<file path="src/rtl/call_stack_if.sv">
// Request/strobe bundle between the decoder/PC side and the call stack sequencer.
// master: decoder and PC side; slave: the sequencer.
interface call_stack_if #(
    parameter int ADDR_WIDTH = 4
);
    logic                  i_call;
    logic                  i_rtrn;
    logic                  i_irq;
    logic                  o_stack_call;
    logic                  o_stack_rtrn;
    logic                  o_pc_load;
    logic [1:0]            o_pc_sel;
    logic                  o_stall;
    logic                  o_irq_ack;
    logic                  o_in_irq;
    logic [ADDR_WIDTH:0]   o_depth;
    logic                  o_overflow;
    logic                  o_underflow;

    modport master (
        output i_call, i_rtrn, i_irq,
        input  o_stack_call, o_stack_rtrn, o_pc_load, o_pc_sel, o_stall,
        input  o_irq_ack, o_in_irq, o_depth, o_overflow, o_underflow
    );

    modport slave (
        input  i_call, i_rtrn, i_irq,
        output o_stack_call, o_stack_rtrn, o_pc_load, o_pc_sel, o_stall,
        output o_irq_ack, o_in_irq, o_depth, o_overflow, o_underflow
    );
endinterface

</file>
<file path="src/rtl/call_stack_controller.sv">
// FRANK6000 call/return/interrupt sequencer for the instruction stack.
// Define CALL_STACK_GUARD_EN to block pushes when full and pops when empty.
module call_stack_controller #(
    parameter int                    ADDR_WIDTH = 4,
    parameter int                    DATA_WIDTH = 8,
    parameter logic [DATA_WIDTH-1:0] IRQ_VECTOR = 8'hF0
) (
    input  logic         i_clk,
    input  logic         i_rst,
    call_stack_if.slave  bus
);

    typedef enum logic [0:0] {
        ST_IDLE      = 1'b0,
        ST_RTRN_WAIT = 1'b1
    } state_t;

    localparam logic [ADDR_WIDTH:0] DEPTH_ZERO = {(ADDR_WIDTH+1){1'b0}};
    localparam logic [ADDR_WIDTH:0] DEPTH_ONE  = {{ADDR_WIDTH{1'b0}}, 1'b1};
    localparam logic [ADDR_WIDTH:0] DEPTH_FULL = {1'b1, {ADDR_WIDTH{1'b0}}};

    localparam logic [1:0] SEL_PC_INC = 2'b00;
    localparam logic [1:0] SEL_BRANCH = 2'b01;
    localparam logic [1:0] SEL_STACK  = 2'b10;
    localparam logic [1:0] SEL_VECTOR = 2'b11;

    // The PC mux that consumes IRQ_VECTOR sits outside this block.
    if (IRQ_VECTOR == {DATA_WIDTH{1'b0}}) begin : g_vector_at_zero
    end

    state_t              state_r;
    state_t              state_next_s;
    logic [ADDR_WIDTH:0] depth_r;
    logic [ADDR_WIDTH:0] entry_depth_r;
    logic                in_irq_r;

    logic in_idle_s;
    logic call_req_s;
    logic rtrn_req_s;
    logic irq_req_s;
    logic push_block_s;
    logic pop_block_s;
    logic do_call_s;
    logic do_rtrn_s;
    logic do_irq_s;

`ifdef CALL_STACK_GUARD_EN
    assign push_block_s = (depth_r == DEPTH_FULL);
    assign pop_block_s  = (depth_r == DEPTH_ZERO);
`else
    assign push_block_s = 1'b0;
    assign pop_block_s  = 1'b0;
`endif

    // Request arbitration in IDLE: call beats rtrn beats irq.
    always_comb begin
        in_idle_s  = (state_r == ST_IDLE) && !i_rst;
        call_req_s = in_idle_s && bus.i_call;
        rtrn_req_s = in_idle_s && !bus.i_call && bus.i_rtrn;
        irq_req_s  = in_idle_s && !bus.i_call && !bus.i_rtrn && bus.i_irq && !in_irq_r;
        do_call_s  = call_req_s && !push_block_s;
        do_rtrn_s  = rtrn_req_s && !pop_block_s;
        do_irq_s   = irq_req_s && !push_block_s;
    end

    // State register.
    always_ff @(posedge i_clk) begin
        if (i_rst) begin
            state_r <= ST_IDLE;
        end else begin
            state_r <= state_next_s;
        end
    end

    // Next-state logic: a return always spends exactly one cycle in RTRN_WAIT.
    always_comb begin
        state_next_s = ST_IDLE;
        case (state_r)
            ST_IDLE: begin
                if (do_rtrn_s) begin
                    state_next_s = ST_RTRN_WAIT;
                end else begin
                    state_next_s = ST_IDLE;
                end
            end
            ST_RTRN_WAIT: state_next_s = ST_IDLE;
            default:      state_next_s = ST_IDLE;
        endcase
    end

    // Strobe and PC-select decode.
    always_comb begin
        bus.o_stack_call = 1'b0;
        bus.o_stack_rtrn = 1'b0;
        bus.o_pc_load    = 1'b0;
        bus.o_pc_sel     = SEL_PC_INC;
        bus.o_stall      = 1'b0;
        bus.o_irq_ack    = 1'b0;
        case (state_r)
            ST_IDLE: begin
                if (do_call_s) begin
                    bus.o_stack_call = 1'b1;
                    bus.o_pc_load    = 1'b1;
                    bus.o_pc_sel     = SEL_BRANCH;
                end else if (do_rtrn_s) begin
                    bus.o_stack_rtrn = 1'b1;
                    bus.o_stall      = 1'b1;
                end else if (do_irq_s) begin
                    bus.o_stack_call = 1'b1;
                    bus.o_pc_load    = 1'b1;
                    bus.o_pc_sel     = SEL_VECTOR;
                    bus.o_irq_ack    = 1'b1;
                end else begin
                    bus.o_pc_sel     = SEL_PC_INC;
                end
            end
            ST_RTRN_WAIT: begin
                // Stack RAM output is valid now; reset aborts the load.
                if (!i_rst) begin
                    bus.o_pc_load = 1'b1;
                    bus.o_pc_sel  = SEL_STACK;
                end else begin
                    bus.o_pc_load = 1'b0;
                end
            end
            default: begin
                bus.o_pc_load = 1'b0;
            end
        endcase
    end

    // Depth counter and interrupt-handler tracking.
    always_ff @(posedge i_clk) begin
        if (i_rst) begin
            depth_r       <= DEPTH_ZERO;
            entry_depth_r <= DEPTH_ZERO;
            in_irq_r      <= 1'b0;
        end else begin
            if (do_call_s || do_irq_s) begin
                depth_r <= depth_r + DEPTH_ONE;
            end else if (do_rtrn_s) begin
                depth_r <= depth_r - DEPTH_ONE;
            end else begin
                depth_r <= depth_r;
            end
            if (do_irq_s) begin
                in_irq_r      <= 1'b1;
                entry_depth_r <= depth_r;
            end else if ((state_r == ST_RTRN_WAIT) && (depth_r == entry_depth_r)) begin
                // depth_r already holds the post-pop value here.
                in_irq_r <= 1'b0;
            end else begin
                in_irq_r <= in_irq_r;
            end
        end
    end

    assign bus.o_depth  = depth_r;
    assign bus.o_in_irq = in_irq_r;

`ifdef CALL_STACK_GUARD_EN
    logic overflow_r;
    logic underflow_r;

    // Sticky fault flags; only reset clears them.
    always_ff @(posedge i_clk) begin
        if (i_rst) begin
            overflow_r  <= 1'b0;
            underflow_r <= 1'b0;
        end else begin
            if ((call_req_s || irq_req_s) && push_block_s) begin
                overflow_r <= 1'b1;
            end else begin
                overflow_r <= overflow_r;
            end
            if (rtrn_req_s && pop_block_s) begin
                underflow_r <= 1'b1;
            end else begin
                underflow_r <= underflow_r;
            end
        end
    end

    assign bus.o_overflow  = overflow_r;
    assign bus.o_underflow = underflow_r;
`else
    assign bus.o_overflow  = 1'b0;
    assign bus.o_underflow = 1'b0;
`endif

endmodule

</file>
<file path="src/flat_wrapper.sv">
// flat-port wrapper written by rule: the top's interface ports become plain ports
module call_stack_controller_flat 
#(
    parameter int                    ADDR_WIDTH = 4,
    parameter int                    DATA_WIDTH = 8,
    parameter logic [DATA_WIDTH-1:0] IRQ_VECTOR = 8'hF0
)
  (i_clk, i_rst, bus_i_call, bus_i_rtrn, bus_i_irq, bus_o_stack_call, bus_o_stack_rtrn, bus_o_pc_load, bus_o_pc_sel, bus_o_stall, bus_o_irq_ack, bus_o_in_irq, bus_o_depth, bus_o_overflow, bus_o_underflow);
  call_stack_if #(.ADDR_WIDTH(ADDR_WIDTH)) bus_i ();
  input  logic i_clk;
  input  logic i_rst;
  input wire logic [$bits(bus_i.i_call)-1:0] bus_i_call;
  input wire logic [$bits(bus_i.i_rtrn)-1:0] bus_i_rtrn;
  input wire logic [$bits(bus_i.i_irq)-1:0] bus_i_irq;
  output wire logic [$bits(bus_i.o_stack_call)-1:0] bus_o_stack_call;
  output wire logic [$bits(bus_i.o_stack_rtrn)-1:0] bus_o_stack_rtrn;
  output wire logic [$bits(bus_i.o_pc_load)-1:0] bus_o_pc_load;
  output wire logic [$bits(bus_i.o_pc_sel)-1:0] bus_o_pc_sel;
  output wire logic [$bits(bus_i.o_stall)-1:0] bus_o_stall;
  output wire logic [$bits(bus_i.o_irq_ack)-1:0] bus_o_irq_ack;
  output wire logic [$bits(bus_i.o_in_irq)-1:0] bus_o_in_irq;
  output wire logic [$bits(bus_i.o_depth)-1:0] bus_o_depth;
  output wire logic [$bits(bus_i.o_overflow)-1:0] bus_o_overflow;
  output wire logic [$bits(bus_i.o_underflow)-1:0] bus_o_underflow;
  assign bus_i.i_call = bus_i_call;
  assign bus_i.i_rtrn = bus_i_rtrn;
  assign bus_i.i_irq = bus_i_irq;
  assign bus_o_stack_call = bus_i.o_stack_call;
  assign bus_o_stack_rtrn = bus_i.o_stack_rtrn;
  assign bus_o_pc_load = bus_i.o_pc_load;
  assign bus_o_pc_sel = bus_i.o_pc_sel;
  assign bus_o_stall = bus_i.o_stall;
  assign bus_o_irq_ack = bus_i.o_irq_ack;
  assign bus_o_in_irq = bus_i.o_in_irq;
  assign bus_o_depth = bus_i.o_depth;
  assign bus_o_overflow = bus_i.o_overflow;
  assign bus_o_underflow = bus_i.o_underflow;
  call_stack_controller #(.ADDR_WIDTH(ADDR_WIDTH), .DATA_WIDTH(DATA_WIDTH), .IRQ_VECTOR(IRQ_VECTOR)) u_core (.i_clk(i_clk), .i_rst(i_rst), .bus(bus_i));
endmodule
</file>
<file path="config.mk">
export PLATFORM = asap7
export DESIGN_NAME = call_stack_controller_flat
export DESIGN_NICKNAME = d
export VERILOG_FILES = /design/src/rtl/call_stack_if.sv /design/src/rtl/call_stack_controller.sv /design/src/flat_wrapper.sv
export SDC_FILE = /design/constraint.sdc
export NUM_CORES = 1
export LEC_CHECK = 0
export BUFFER_PORTS_ARGS = -buffer_cell BUFx4_ASAP7_75t_R
export CAP_MARGIN = 15
export CORE_MARGIN = 1.5
export CORE_UTILIZATION = 30
export CORNER = BC
export CTS_CLUSTER_DIAMETER = 25
export DETAILED_ROUTE_END_ITERATION = 8
export GPL_ROUTABILITY_DRIVEN = 0
export REMOVE_ABC_BUFFERS = 1
export SLEW_MARGIN = 15
export SYNTH_ARGS = -nofsm -noshare
export SYNTH_HDL_FRONTEND = slang
export SYNTH_SLANG_ARGS = --single-unit
export TNS_END_PERCENT = 30
</file>
<file path="constraint.sdc">
# times in ps, capacitances in fF
create_clock -name i_clk -period 430 [get_ports i_clk]
set_input_delay 43 -clock i_clk [delete_from_list [all_inputs] [get_ports i_clk]]
set_output_delay 43 -clock i_clk [all_outputs]
set_load 5 [all_outputs]
</file>
<file path="asap7_excerpts/config.mk">
# From asap7/config.mk (excerpt)
# A value set with ?= is a default, which the design's own settings replace.
export DONT_USE_CELLS          = *x1p*_ASAP7* *xp*_ASAP7*
export DONT_USE_CELLS          += SDF* ICG*
export IO_PLACER_H             ?= M4
export IO_PLACER_V             ?= M5
export PLACE_DENSITY ?= 0.60
export MIN_ROUTING_LAYER       ?= M2
export MIN_CLK_ROUTING_LAYER   ?= M4
export MAX_ROUTING_LAYER       ?= M7
</file>
<file path="asap7_excerpts/tech.lef">
# From asap7/lef/asap7_tech_1x_201209.lef (excerpt)
LAYER M1
  TYPE ROUTING ;
  DIRECTION VERTICAL ;
  PITCH 0.036 ;
  WIDTH 0.018 ;
END M1
LAYER M2
  TYPE ROUTING ;
  DIRECTION HORIZONTAL ;
  WIDTH 0.018 ;
  PITCH 0.045 0.036 ;
END M2
LAYER M3
  TYPE ROUTING ;
  DIRECTION VERTICAL ;
  PITCH 0.036 ;
  WIDTH 0.018 ;
END M3
LAYER M4
  TYPE ROUTING ;
  DIRECTION HORIZONTAL ;
  PITCH 0.048 ;
  WIDTH 0.024 ;
END M4
LAYER M5
  TYPE ROUTING ;
  DIRECTION VERTICAL ;
  PITCH 0.048 ;
  WIDTH 0.024 ;
END M5
LAYER M6
  TYPE ROUTING ;
  DIRECTION HORIZONTAL ;
  PITCH 0.064 ;
  WIDTH 0.032 ;
END M6
LAYER M7
  TYPE ROUTING ;
  DIRECTION VERTICAL ;
  PITCH 0.064 ;
  WIDTH 0.032 ;
  TYPE ROUTING ;
  DIRECTION VERTICAL ;
END M7
# From asap7/lef/asap7sc7p5t_28_R_1x_220121a.lef (excerpt)
SITE asap7sc7p5t
  CLASS CORE ;
  SIZE 0.054 BY 0.270 ;
END asap7sc7p5t
</file>
<file path="asap7_excerpts/setRC.tcl">
# From asap7/setRC.tcl (excerpt)
# Resistance in kohm and capacitance in fF, per um of wire. Final timing uses extracted values instead.
set_layer_rc -layer M2 -resistance 4.62311E-02 -capacitance 1.84542E-01
set_layer_rc -layer M3 -resistance 3.63251E-02 -capacitance 1.53955E-01
set_layer_rc -layer M4 -resistance 2.03083E-02 -capacitance 1.89434E-01
set_layer_rc -layer M5 -resistance 1.93005E-02 -capacitance 1.71593E-01
set_layer_rc -layer M6 -resistance 1.18619E-02 -capacitance 1.76146E-01
set_layer_rc -layer M7 -resistance 1.25311E-02 -capacitance 1.47030E-01
set_wire_rc -signal -resistance 3.23151E-02 -capacitance 1.73323E-01
set_wire_rc -clock -resistance 5.13971E-02 -capacitance 1.44549E-01
</file>
<file path="asap7_excerpts/cells.lib">
/* An excerpt, not the whole library; the values are those that the flow read. It holds, for a
   selection of cell families, the type with the most total area after synthesis (run 1). It also
   covers part of the worst setup path after layout (run 1). Some of that path's arcs have their
   delay table, in full. Where several tables fit an arc's edges, the slowest sets its delay; tables
   that set no delay on this path are left out. All files have the units and conditions of the
   first. Everything else is left out. */
/* asap7/lib/NLDM/asap7sc7p5t_AO_RVT_FF_nldm_211120.lib.gz */
library (asap7sc7p5t_AO_RVT_FF_nldm_211120) {
  delay_model : table_lookup;
  capacitive_load_unit (1,ff);
  leakage_power_unit : "1pW";
  time_unit : "1ps";
  voltage_unit : "1V";
  nom_temperature : 0;
  nom_voltage : 0.77;
  operating_conditions (PVT_0P77V_0C) {
    process : 1;
    temperature : 0;
    voltage : 0.77;
  }
  lu_table_template (delay_template_7x7_x1) {
    variable_1 : input_net_transition;
    variable_2 : total_output_net_capacitance;
  }
  cell (AO21x1_ASAP7_75t_R) {
    area : 0.08748;
    pin (Y) {
      direction : output;
      function : "(A1 * A2) + (B)";
      timing () {
        related_pin : "B";
        timing_sense : positive_unate;
        timing_type : combinational;
        when : "(!A1 * A2)";
        cell_rise (delay_template_7x7_x1) {
          index_1 ("5, 10, 20, 40, 80, 160, 320");
          index_2 ("0.72, 1.44, 2.88, 5.76, 11.52, 23.04, 46.08");
          values ( \
            "10.343, 12.4777, 16.3956, 24.0208, 39.1377, 69.298, 129.574", \
            "11.8318, 13.9384, 17.8686, 25.4949, 40.6422, 70.8095, 131.094", \
            "13.9533, 16.1035, 20.0729, 27.7224, 42.8609, 73.0289, 133.312", \
            "16.7949, 18.9545, 22.9151, 30.5959, 45.7958, 75.9679, 136.258", \
            "20.3276, 22.5761, 26.5879, 34.2678, 49.4493, 79.7124, 140.036", \
            "24.4726, 26.9243, 31.0385, 38.7229, 53.9251, 84.197, 144.622", \
            "28.6874, 31.5124, 35.9731, 43.7917, 58.9716, 89.3005, 149.705" \
          );
        }
      }
    }
    pin (A1) {
      direction : input;
      capacitance : 0.620008;
    }
    pin (A2) {
      direction : input;
      capacitance : 0.634173;
    }
    pin (B) {
      direction : input;
      capacitance : 0.634463;
    }
  }
}
/* asap7/lib/NLDM/asap7sc7p5t_INVBUF_RVT_FF_nldm_220122.lib.gz */
library (asap7sc7p5t_INVBUF_RVT_FF_nldm_211120) {
  lu_table_template (delay_template_7x7_x1) {
    variable_1 : input_net_transition;
    variable_2 : total_output_net_capacitance;
  }
  cell (INVx1_ASAP7_75t_R) {
    area : 0.04374;
    pin (Y) {
      direction : output;
      function : "!A";
      timing () {
        related_pin : "A";
        timing_sense : negative_unate;
        timing_type : combinational;
        cell_rise (delay_template_7x7_x1) {
          index_1 ("5, 10, 20, 40, 80, 160, 320");
          index_2 ("0.72, 1.44, 2.88, 5.76, 11.52, 23.04, 46.08");
          values ( \
            "5.14806, 7.10554, 10.9386, 18.4988, 33.611, 63.8098, 124.057", \
            "6.61307, 8.77241, 12.5882, 20.1878, 35.2695, 65.3812, 125.717", \
            "8.68634, 11.5546, 16.0743, 23.6779, 38.7117, 68.7532, 129.057", \
            "11.5826, 15.3862, 21.4407, 30.6086, 45.8807, 76.0423, 136.01", \
            "15.5679, 20.7902, 28.861, 41.2033, 59.6935, 89.9615, 149.886", \
            "21.3729, 28.3053, 39.0587, 55.8996, 80.5968, 117.616, 178.899", \
            "30.1036, 39.2435, 53.6985, 75.924, 109.691, 159.007, 233.942" \
          );
        }
      }
    }
    pin (A) {
      direction : input;
      capacitance : 0.683716;
    }
  }
}
/* asap7/lib/NLDM/asap7sc7p5t_OA_RVT_FF_nldm_211120.lib.gz */
library (asap7sc7p5t_OA_RVT_FF_nldm_211120) {
  cell (OA211x2_ASAP7_75t_R) {
    area : 0.11664;
    leakage_power () {
      value : 109.87;
    }
    pin (Y) {
      direction : output;
      function : "(A1 * B * C) + (A2 * B * C)";
    }
    pin (A1) {
      direction : input;
      capacitance : 0.541166;
    }
    pin (A2) {
      direction : input;
      capacitance : 0.570419;
    }
    pin (B) {
      direction : input;
      capacitance : 0.437017;
    }
    pin (C) {
      direction : input;
      capacitance : 0.447261;
    }
  }
}
/* asap7/lib/NLDM/asap7sc7p5t_SIMPLE_RVT_FF_nldm_211120.lib.gz */
library (asap7sc7p5t_SIMPLE_RVT_FF_nldm_250407) {
  cell (NAND2x1_ASAP7_75t_R) {
    area : 0.08748;
    cell_leakage_power : 73.0228;
    leakage_power () {
      value : 73.0228;
    }
    pin (Y) {
      direction : output;
      function : "(!A) + (!B)";
    }
    pin (A) {
      direction : input;
      capacitance : 1.07898;
    }
    pin (B) {
      direction : input;
      capacitance : 1.08055;
    }
  }
}
/* asap7/lib/NLDM/asap7sc7p5t_SEQ_RVT_FF_nldm_220123.lib */
library (asap7sc7p5t_SEQ_RVT_FF_nldm_220123) {
  lu_table_template (delay_template_7x7) {
    variable_1 : input_net_transition;
    variable_2 : total_output_net_capacitance;
  }
  cell (DFFHQNx1_ASAP7_75t_R) {
    area : 0.2916;
    leakage_power () {
      value : 150.698;
    }
    pin (QN) {
      direction : output;
      function : "IQN";
      timing () {
        related_pin : "CLK";
        timing_sense : non_unate;
        timing_type : rising_edge;
        cell_rise (delay_template_7x7) {
          index_1 ("5, 10, 20, 40, 80, 160, 320");
          index_2 ("0.72, 1.44, 2.88, 5.76, 11.52, 23.04, 46.08");
          values ( \
            "33.7549, 37.0862, 42.5329, 51.6495, 67.6078, 98.0141, 158.312", \
            "35.3278, 38.6193, 44.0722, 53.2093, 69.1807, 99.5755, 159.863", \
            "37.8917, 41.225, 46.6707, 55.7888, 71.7458, 102.15, 162.447", \
            "41.5975, 44.9369, 50.3807, 59.4977, 75.4545, 105.863, 166.15", \
            "46.4214, 49.7606, 55.2055, 64.3239, 80.2705, 110.691, 170.977", \
            "52.6827, 56.0193, 61.4665, 70.5944, 86.5556, 116.977, 177.287", \
            "60.1412, 63.481, 68.9239, 78.0464, 94.0076, 124.42, 184.711" \
          );
        }
      }
    }
    pin (CLK) {
      direction : input;
      capacitance : 0.52201;
    }
    pin (D) {
      direction : input;
      capacitance : 0.62135;
    }
    ff (IQN,IQNN) {
      clocked_on : "CLK";
      next_state : "!D";
    }
  }
}
</file>
# Word level (Yosys, flattened, before mapping)

Cells that the tools add are included.

Register bits after elaboration: 12
Input port bits: 5
Output and inout bits: 15

Add/sub/neg operators: 2
Eq/ne operators: 1
Muxes and demuxes: 21
Bitwise logic cells: 1
Reductions and logical operators: 15

Operator list:

| operator              | number |
|---|---|
| $mux W1               | 12 |
| $mux W5               | 2 |
| $logic_and A1 B1 Y1   | 8 |
| $mux W2               | 4 |
| $add A5 B1 Y5 const B | 1 |
| $eq A5 B5 Y1          | 1 |
| $sub A5 B1 Y5 const B | 1 |
| $logic_not A1 Y1      | 4 |
| $pmux W1 S2           | 2 |
| $pmux W2 S2           | 1 |
| $reduce_bool A2 Y1    | 2 |
| $logic_or A1 B1 Y1    | 1 |
| $not A1 Y1            | 1 |

# Longest topological paths before layout

Gate-level depths: netlist (run 1).

Depth in word-level cells: 10
Mapped depth: 10
Gate-level depth less buffers: 10

# Worst setup path after synthesis (run 1)

OpenSTA, ideal clock, no wires.

Kind: reg-to-reg
Start: register u_core.state_r
End: register u_core.depth_r[3], in the netlist u_core.bus.o_depth[3]
Arrival time: 229.7 ps
Data required time: 415.1 ps
Path slack: 185.4 ps
Stages on the path, launching flop included: 10
Buffers on the path: 0
Cell sequence: DFFHQNx1 AND2x2 AND2x2 INVx1 FAx1 FAx1 AND3x1 AO22x2 XNOR2x1 AND2x4

Word-level cells in the longest chain between the ends: 8
Elaborated cells on any way between the ends: 11
Those cells by class: mux (1); bitwise (1); reduce/logical (9)

Ends and longest elaborated chain:

| what                                                 | line                                                     | source |
|---|---|---|
| start: declaration                                   | call_stack_controller.sv:31                              | `state_t state_r;` |
| start signal: assignment                             | call_stack_controller.sv:71                              | `state_r <= state_next_s;` |
| $not A1 Y1 (*)                                       | call_stack_controller.sv:57                              | `in_idle_s = (state_r == ST_IDLE) && !i_rst;` |
| $logic_and A1 B1 Y1 (*)                              | call_stack_controller.sv:57                              |  |
| $logic_and A1 B1 Y1                                  | call_stack_controller.sv:59, call_stack_controller.sv:60 |  |
| $logic_and A1 B1 Y1 (3 in a row)                     | call_stack_controller.sv:60                              | `irq_req_s = in_idle_s && !bus.i_call && !bus.i_rtrn && bus.i_irq && !in_irq_r;` |
| $logic_or A1 B1 Y1                                   | call_stack_controller.sv:139                             | `if (do_call_s \|\| do_irq_s) begin` |
| $mux W5 / $reduce_bool A2 Y1 (equally long branches) | -                                                        |  |
| end signal: assignment                               | call_stack_controller.sv:140                             | `depth_r <= depth_r + DEPTH_ONE;` |
| end signal: assignment                               | call_stack_controller.sv:142                             | `depth_r <= depth_r - DEPTH_ONE;` |
| end signal: assignment                               | call_stack_controller.sv:144                             | `depth_r <= depth_r;` |
| end: declaration                                     | call_stack_controller.sv:33                              | `logic [ADDR_WIDTH:0] depth_r;` |

Mark *: on every way between the ends. The rest lies on a longest branch, timed or not.
A chain may end at the register's enable or synchronous reset.

# Worst setup path after layout (run 1)

Start: register u_core.state_r
End: output port bus_o_pc_sel[1]

Word-level cells in the longest chain between the ends: 10
Elaborated cells on any way between the ends: 12
Those cells by class: mux (4); bitwise (1); reduce/logical (7)

Ends and longest elaborated chain:

| what                             | line                                                     | source |
|---|---|---|
| $not A1 Y1                       | call_stack_controller.sv:57, call_stack_controller.sv:99 |  |
| $logic_and A1 B1 Y1              | call_stack_controller.sv:57                              |  |
| $logic_and A1 B1 Y1              | call_stack_controller.sv:59, call_stack_controller.sv:60 |  |
| $logic_and A1 B1 Y1 (3 in a row) | call_stack_controller.sv:60                              |  |
| $mux W2                          | call_stack_controller.sv:108                             | `end else if (do_irq_s) begin` |
| $mux W2                          | call_stack_controller.sv:105                             | `end else if (do_rtrn_s) begin` |
| $mux W2                          | call_stack_controller.sv:101                             | `if (do_call_s) begin` |
| $pmux W2 S2 (*)                  | call_stack_controller.sv:99                              | `case (state_r)` |
| end: declaration                 | flat_wrapper.sv:18                                       | `output wire logic [$bits(bus_i.o_pc_sel)-1:0] bus_o_pc_sel;` |

Marked as above.

# Cells and area after synthesis (run 1), for the excerpt's cell types

Instances and area:

| cell             | number | area (um2) |
|---|---|---|
| DFFHQNx1         | 12     | 3.499 |
| OA211x2          | 8      | 0.933 |
| NAND2x1          | 10     | 0.875 |
| INVx1            | 12     | 0.525 |
| AO21x1           | 3      | 0.262 |
| other types (21) | 35     | 4.053 |
| all cells        | 80     | 10.148 |

# Cell delays on the worst setup path of the routed design (run 1)

Loads are pin plus wire capacitance. Wire resistance can move a delay away from a plain table lookup.

Kind: reg-to-output
Launch clock arrival: 31.1 ps

Arc by arc:

| cell     | timing arc | edge in and out | wire delay to the input (ps) | input transition (ps) | fanout | load (fF) | cell delay (ps) |
|---|---|---|---|---|---|---|---|
| DFFHQNx1 | CLK to QN  | rise to rise    | 0.0                          | 18.8                  | 7      | 5.60      | 54.7 |
| NAND2x1  | A to Y     | rise to fall    | 0.5                          | 42.2                  | 2      | 1.50      | 11.6 |
| OR4x1    | C to Y     | fall to fall    | 0.2                          | 14.1                  | 11     | 10.96     | 53.8 |
| INVx1    | A to Y     | fall to rise    | 1.2                          | 63.4                  | 3      | 1.98      | 21.2 |
| AO21x1   | B to Y     | rise to rise    | 0.1                          | 26.5                  | 1      | 0.80      | 15.1 |
| BUFx4    | A to Y     | rise to rise    | 0.1                          | 8.5                   | 1      | 5.31      | 21.1 |

Arrival time: 211.2 ps
Data required time: 387.0 ps
Path slack: 175.8 ps

==> run metrics, run 1 <==
status=finished clean; r2r setup slk=187 ps; Compound-Gate Fraction of Synth Area=15.5%; vias in the first global route=659; post-CTS sizing=0; Antenna Cells=0; adder-cell area share of the yosys netlist=4.02%; capturing point of the worst reg2reg path=u_core.bus.o_depth[3]$_SDFFE_PP0P_; reg2reg path depth=9; TritonCTS clock tree=built; xor and xnor area share after synthesis=11.2%; Fill cells=185; share of the synthesized area in the top cell type=34.5%; Top delay family on crit path=simple AND/OR/NAND/NOR gates; Max VDD drop=0.00443 V; Worst EP required=387 ps; CTS Sinks=12; Die Y-Extent=8.82 microns; hold path startpoint=bus_i_rtrn; clk buf depth=2; Yosys cell types=26; Seq cells post-synth=12; # setup viols final=0; Final Critical Period=254 ps; post-synthesis simple-gate area fraction=22.7%; WS Path Type=flip-flop to output port; Final Hold Fails=0; Detailed Routing Iterations Pass 1=2; Worst path max stage delay=55 ps; Die X=8.82 microns; Yosys top cell by area=DFFHQNx1; slowest stage cell, crit path=DFFHQNx1; power per standard cell area=9480 nW/um^2; reg2reg start=u_core.state_r$_SDFF_PP0_; FFs w/ async S/R, synth=0%; core area=32.8 sq um; worst-margin pin slew=71.1 ps; synthesized area per cell=0.127 sq um; CTS clk-pin slew, worst paths=19 ps; Leakage=8.09 nW; Peak Freq=3930 MHz; PortBufs=17; WHS Endpoint=u_core.state_r$_SDFF_PP0_; top fanout value on the critical path=11; Multi-input gate area=5.42 sq um; fin crit share=59.1%; Die Area=77.7 sq um; leading post-synthesis cells by cell area=DFFHQNx1 (34%), OA211x2 (9.2%), NAND2x1 (8.6%); first-pass GRT wire length=311 microns; Setup Skew=2.72 ps; Hold Buf Count CTS=0; io pins=20; post-synthesis sequential area ratio=34.5%; Synth-to-Final Area Change=27.9%; drt drc=0; register area=3.50 sq um; post-layout net count=104; worst min path class=input port to flip-flop; layout cell share with drive strength beyond 1=45.8%; CP bufs+invs=2; wire length per cell=1.42 microns; via count=716; most common flop cell mapped by yosys=DFFHQNx1; largest family of logic cells by synthesized area=simple AND/OR/NAND/NOR gates; initial core utilization=31.0%; antenna-violating nets left=0; Synth Warn #=1; H-Tree Depth=1; hold path cells=2; Slew Limit Fails=0; Post-DP HPWL=153 microns; Syn Inst Count=80; DR iter-0 viols=14; max_slew headroom=77.8%; Post-CTS Setup Inserts=0; Crit. End Element=output port; pin count of the biggest net entering global routing=18; RSZ-0062 raised after global routing=no; Setup TNS=0 ps; CTS root buf=BUFx2; worst-skew pair later-pin latency=31 ps; FP Rows=21; cells along the critical path=NAND2x1 -> OR4x1 -> INVx1 -> AO21x1 -> BUFx4; Maximum Capacitance Violations=0; crit start category=flip-flop; Worst Path Arrival=211 ps; Inserted Clock Buffers=3; Routed WL=196 microns; Final Power=0.123 mW; DR vias/cell=5.19; synthesized cell area=10.1 sq um; GR Util All Layers=3.30%; gr ovfl total=0
-- worst max-delay path by stage --
stage,end,depth (start not counted),slack [ps],startpoint
global route,bus_o_pc_sel[1],5,167,u_core.state_r$_SDFF_PP0_
finish,bus_o_pc_sel[1],5,176,u_core.state_r$_SDFF_PP0_
global placement,u_core.bus.o_depth[3]$_SDFFE_PP0P_,11,170,i_rst
floorplan,u_core.bus.o_depth[3]$_SDFFE_PP0P_,9,177,u_core.state_r$_SDFF_PP0_
detailed placement,u_core.bus.o_depth[3]$_SDFFE_PP0P_,11,166,i_rst
CTS,bus_o_pc_sel[1],5,177,u_core.state_r$_SDFF_PP0_
-- Yosys cell counts, types with 2 or more instances --
library cell	count
AND2x2	3
AND4x1	2
AO21x1	3
BUFx2	5
DFFHQNx1	12
FAx1	2
INVx1	12
NAND2x1	10
OA211x2	8
OAI21x1	2
OR4x1	2
XOR2x2	5
-- flip-flops by register name (all words and copies together) (netlist names) --
register / cells
u_core.state_r: 1
u_core.bus.o_in_irq: 1
u_core.entry_depth_r: 5
u_core.bus.o_depth: 5
-- power breakdown --
part / internal, mW / switching (mW)
combinational: 0.0215 / 0.0208
clock: 0.0150 / 0.0151
sequential: 0.0466 / 0.00406
total: 0.0831 / 0.0400
-- cells in the final DEF (no fill, tap or decap), drive strengths merged --
cell type   n
BUF        21
INV        14
DFFHQN     12
NAND2      10
OA211       8
XOR2        5
AND2        4
AO21        3
OR4         3
AND4        3
OAI21       2
FA          2
TIELO       2
XNOR2       2
AND3        1
AO22        1
NOR2        1
OR3         1
AND5        1
-- kinds of logic (layout without fill, tap and decap cells) --
logic type               after synthesis  after routing
AO/OA/AOI/OAI                         14             14
XOR/XNOR                               7              7
adder cells (fa/ha/maj)                2              2
buffers and inverters                 20             35
flip-flops                            12             12
other                                  1              2
AND/OR/NAND/NOR                       24             24
-- area by class of cell --
cell class	instances	area share [%]
timing repair buffer	17	13.4
multi-input combinational	47	41.8
clock buffer	4	2.58
tie	2	0.674
inverter	14	5.17
sequential	12	27.0
tap	42	9.44
-- stage by stage --
| stage | cell area (sq um) | util, % | hold slack [ps] | cells | setup slack (ps) |
|---|---|---|---|---|---|
| floorplan | 9.68 | - | 43.7 | 75 | 177 |
| global placement | 12.6 | 38.6 | 47.2 | 134 | 170 |
| detailed placement | 12.6 | 38.6 | 48.1 | 134 | 166 |
| CTS | 13.0 | 39.6 | 29.1 | 138 | 177 |
| global route | 13.0 | 39.6 | 27.4 | 138 | 167 |
| finish | 13.0 | 39.6 | 29.7 | 138 | 176 |
-- routing by layer --
layer | share of wire [%] | vias to the layer above | wire length, microns | track usage, %
M1 | - | 283 | - | -
M2 | 40 | 388 | 79 | 6.58
M3 | 45 | 33 | 89 | 5.75
M4 | 9.7 | 12 | 19 | 2.38
M5 | 4.1 | 0 | 8 | 1.68
M6 | 0 | 0 | 0 | 0
M7 | 0 | - | 0 | 0
Power figures use the tool's default switching activity.
==> inputs of run 2 (changes only) <==
- ABC_AREA: default -> 1
- clock period: 430 -> 260 ps (I/O delays scaled with it)
==> run metrics, run 2 <==
status=finished clean; fin area=14.6 sq um; TritonCTS clock tree=built; power per standard cell area=14300 nW/um^2; core area=36.6 sq um; CTS clk-pin slew, worst paths=18 ps; leading post-synthesis cells by cell area=DFFHQNx1 (30%), AOI21x1 (10%), OAI21x1 (6.1%); initial core utilization=31.4%; synthesized area per cell=0.126 sq um; CTS root buf=BUFx2; Final Critical Period=225 ps; FFs w/ async S/R, synth=0%; Detailed Routing Iterations Pass 1=2; max_slew headroom=78.8%; fin crit share=86.6%; H-Tree Depth=1; share of the synthesized area in the top cell type=30.5%; most frequent cells after synthesis=DFFHQNx1 (12), INVx1 (12), AOI21x1 (10); pre-CTS setup slack=21.9 ps; slowest stage cell, crit path=DFFHQNx1; DR iter-0 viols=2; CTS Sinks=12; drt drc=0; post-CTS sizing=0; Crit. End Element=flip-flop; post-synthesis sequential area ratio=30.5%; Post-DP HPWL=181 microns; via count=764; RSZ-0062 raised after global routing=no; Routed WL=210 microns; register area=3.50 sq um; most common flop cell mapped by yosys=DFFHQNx1; io pins=20; Hold Buf Count CTS=0; crit start category=flip-flop; layout cell share with drive strength beyond 1=34.9%; Die Y-Extent=9.19 microns; M3 wire len=96 microns; pin count of the biggest net entering global routing=10; wire length per cell=1.37 microns; Multi-input gate area=6.60 sq um; Slew Limit Fails=0; Final Power=0.208 mW; Post-CTS Setup Inserts=0; worst min path class=input port to flip-flop; Synth Warn #=1; Antenna Cells=0; Seq cells post-synth=12; top fanout value on the critical path=4; DP Area=14.2 sq um; Die Area=84.4 sq um; first-pass GRT wire length=361 microns; Setup Skew=1.75 ps; antenna-violating nets left=0; Yosys top cell by area=DFFHQNx1; Peak Freq=4440 MHz; clk buf depth=2; post-route setup slack=34.7 ps; worst-skew pair later-pin latency=31 ps; Max VDD drop=0.00321 V; GR Util All Layers=3.33%; gr ovfl total=0; Die X=9.19 microns; cell mode on critical path=FAx1; Yosys cell types=24; max layer used=M5; Worst path max stage delay=51 ps; Synth-to-Final Area Change=26.6%; Top delay family on crit path=simple AND/OR/NAND/NOR gates; WL M2=92 microns; FP Rows=22; Final Hold Fails=0; cells along the critical path=NAND2x2 -> AOI21x1 -> INVx1 -> FAx1 -> FAx1 -> OR4x1 -> NAND2x1 -> AND2x2 -> NOR2x2; Syn Inst Count=91; vias in the first global route=776; WS Path Type=flip-flop to flip-flop; PortBufs=17; most frequent cells in the layout=BUFx4 (17), INVx1 (12), DFFHQNx1 (12); # setup viols final=0; Maximum Capacitance Violations=0; Worst Path Arrival=257 ps; Inserted Clock Buffers=3; worst-margin pin slew=68.0 ps; Leakage=8.18 nW; post-layout net count=117; Worst EP required=292 ps; DR vias/cell=4.99; most common cell after layout, fill and taps aside=BUFx4; WL M4=14 microns; synthesized cell area=11.5 sq um; CP bufs+invs=1; Fill cells=199
run 2: cell count changes after synthesis, sizes merged, moves of 2 or more:
cell,change
AND4,-3
AO21,+4
AOI21,+10
AOI22,+2
NAND2,-3
NAND3,+4
NOR2,+7
OA21,+4
OA211,-8
OAI21,+4
OR4,-2
XNOR2,-2
XOR2,-4
run 2: worst paths after layout:
check	depth (start not counted)	slack (ps)	start	to
setup / recovery	9	35	u_core.state_r$_SDFF_PP0_	u_core.bus.o_depth[3]$_SDFFE_PP0P_
hold / removal	3	16	bus_i_rtrn	u_core.state_r$_SDFF_PP0_
setup reg to reg	9	35	u_core.state_r$_SDFF_PP0_	u_core.bus.o_depth[3]$_SDFFE_PP0P_
hold reg to reg	1	38	u_core.entry_depth_r[1]$_SDFFE_PP0P_	u_core.entry_depth_r[1]$_SDFFE_PP0P_
run 2: layout make-up:
type	count	share of cell area [%]
clock buffer	4	2.30
inverter	15	5.71
multi-input combinational	57	45.4
sequential	12	24.0
tap	44	8.82
tie	2	0.601
timing repair buffer	19	13.1
run 2: kinds of logic after synthesis:
family                   Yosys count  synth area share (%)
buffers and inverters             21                  11.7
flip-flops                        12                  30.5
AO/OA/AOI/OAI                     30                  28.9
AND/OR/NAND/NOR                   24                  23.6
adder cells (fa/ha/maj)            2                  3.55
other                              1                 0.381
XOR/XNOR                           1                  1.40
run 2: worst min-delay path, stage by stage:
cell	delay (ps)
BUFx4	18
INVx5	7
NOR2x1	8
run 2: per-stage QoR:
| stage | util, % | hold WS, ps | std cells | setup TNS [ps] |
|---|---|---|---|---|
| 4_1_cts | 39.8 | 15.7 | 153 | 0 |
| 6_report | 39.8 | 16.1 | 153 | 0 |
| 5_1_grt | 39.8 | 15.3 | 153 | 0 |
| 3_3_place_gp | 38.9 | 37.3 | 149 | 0 |
| 3_5_place_dp | 38.9 | 38.3 | 149 | 0 |
| 2_1_floorplan | - | 20.7 | 86 | -18.1 |
run 2: power by group:
part	internal, mW	total [mW]	switching, mW	leakage, nW
registers	0.0764	0.0839	0.00754	1.95
logic	0.0307	0.0740	0.0432	6.01
clock network	0.0248	0.0502	0.0254	0.217
total	0.132	0.208	0.0762	8.18
run 2: per-layer routing:
metal  vias to the layer above  track usage (%)
M2                         405             7.29
M1                         320                -
M7                           -                0
M4                          11             1.95
M3                          28             5.90
M6                           0                0
M5                           0             1.23
==> inputs of run 3 (changes only) <==
- REMOVE_ABC_BUFFERS: 1 -> default
==> run metrics, run 3 (same netlist as run 2, synthesis figures left out) <==
reg2reg start=u_core.state_r$_SDFF_PP0_; Die X=9.19 microns; Worst EP required=234 ps; vias in the first global route=704; TritonCTS clock tree=built; Max VDD drop=0.00270 V; FP Rows=22; via count=767; capturing point of the worst reg2reg path=u_core.bus.o_depth[4]$_SDFFE_PP0P_; fin crit share=83.1%; # setup viols final=0; power per standard cell area=14200 nW/um^2; layout cell share with drive strength beyond 1=34.9%; Worst Path Arrival=190 ps; gr ovfl total=0; Fill cells=196; Maximum Capacitance Violations=0; Worst Setup SP=u_core.state_r$_SDFF_PP0_; DR iter-0 viols=11; Die Y-Extent=9.19 microns; worst min path class=input port to flip-flop; pre-CTS setup slack=26.3 ps; initial core utilization=31.4%; max_slew headroom=83.6%; reg2reg path depth=11; top fanout value on the critical path=7; Peak Freq=4630 MHz; most common cell after layout, fill and taps aside=BUFx4; Final Critical Period=216 ps; WS Path Type=flip-flop to output port; Post-CTS Setup Inserts=0; status=finished clean; drt drc=0; Die Area=84.4 sq um; io pins=20; hold path startpoint=i_rst; worst-skew pair later-pin latency=30 ps; wire length per cell=1.29 microns; H-Tree Depth=1; crit start category=flip-flop; DR vias/cell=5.01; hold path cells=2; CTS clk-pin slew, worst paths=17 ps; Synth-to-Final Area Change=26.6%; WHS Endpoint=u_core.bus.o_in_irq$_SDFFE_PP0P_; CTS Sinks=12; Setup Skew=1.65 ps; post-CTS sizing=0; Post-DP HPWL=175 microns; PortBufs=17; Inserted Clock Buffers=3; worst-margin pin slew=52.5 ps; r2r setup slk=44 ps; antenna-violating nets left=0; Final Instance Count excl. Fillers=153; first-pass GRT wire length=330 microns; post-route setup slack=43.9 ps; pin count of the biggest net entering global routing=11; core area=36.6 sq um; Detailed Routing Iterations Pass 1=3; Hold Buf Count CTS=0; CTS root buf=BUFx2; post-layout net count=117; Routed WL=197 microns; Inst Count DP=149; Antenna Cells=0; Leakage=8.20 nW; RSZ-0062 raised after global routing=no; Crit. End Element=output port; GR Util All Layers=2.97%; Slew Limit Fails=0; most frequent cells in the layout=BUFx4 (17), INVx1 (12), DFFHQNx1 (12); Final Hold Fails=0; clk buf depth=2
## run 3: cell counts in the layout (fill, tap and decap cells not counted)
No cell type changed its count.
## run 3: through the flow
stage | instance area [sq um] | hold slack [ps] | TNS, ps | util, % | power [mW]
2_1_floorplan | 11.6 | 27.8 | -3.15 | - | 0.146
3_3_place_gp | 14.2 | 37.4 | 0 | 38.9 | 0.162
3_5_place_dp | 14.2 | 38.2 | 0 | 38.9 | 0.162
4_1_cts | 14.6 | 13.6 | 0 | 39.8 | 0.209
5_1_grt | 14.6 | 13.6 | 0 | 39.8 | 0.214
6_report | 14.6 | 14.8 | 0 | 39.8 | 0.207
## run 3: area by class of cell
| class | count | area (sq um) | area share [%] |
|---|---|---|---|
| tie cells | 2 | 0.0875 | 0.601 |
| multi-input cells | 57 | 6.60 | 45.4 |
| well taps | 44 | 1.28 | 8.82 |
| repair buffers | 19 | 1.91 | 13.1 |
| flip-flops and latches | 12 | 3.50 | 24.0 |
| inverters | 15 | 0.831 | 5.71 |
| clock buffers | 4 | 0.335 | 2.30 |
## run 3: how the worst max path moves through the flow
stage                                              end  slack, ps  cells after the start
detailed placement  u_core.bus.o_depth[3]$_SDFFE_PP0P_         26                     11
finish                                 bus_o_pc_sel[1]         44                      6
CTS                 u_core.bus.o_depth[4]$_SDFFE_PP0P_         43                     11
floorplan           u_core.bus.o_depth[3]$_SDFFE_PP0P_         -3                      9
global placement    u_core.bus.o_depth[3]$_SDFFE_PP0P_         26                     11
global route        u_core.bus.o_depth[4]$_SDFFE_PP0P_         35                     11
## run 3: layer usage
metal / up-vias / routed length, microns / track usage, %
M6: 0 / 0 / 0
M2: 397 / 83 / 6.82
M3: 36 / 90 / 5.17
M1: 320 / - / -
M7: - / 0 / 0
M5: 0 / 6 / 1.04
M4: 14 / 15 / 1.52
## run 3: power by group
group	total, mW	switching, mW	internal (mW)
clock network	0.0483	0.0236	0.0247
registers	0.0838	0.00738	0.0764
logic	0.0751	0.0435	0.0315
total	0.207	0.0745	0.133
## run 3: worst max-delay path, stage by stage (launching register included)
cell and delay, ps:
DFFHQNx1 49, NAND2x2 20, NOR2x1 14, NAND2x2 23
INVx4 12, AO21x1 17, BUFx4 21
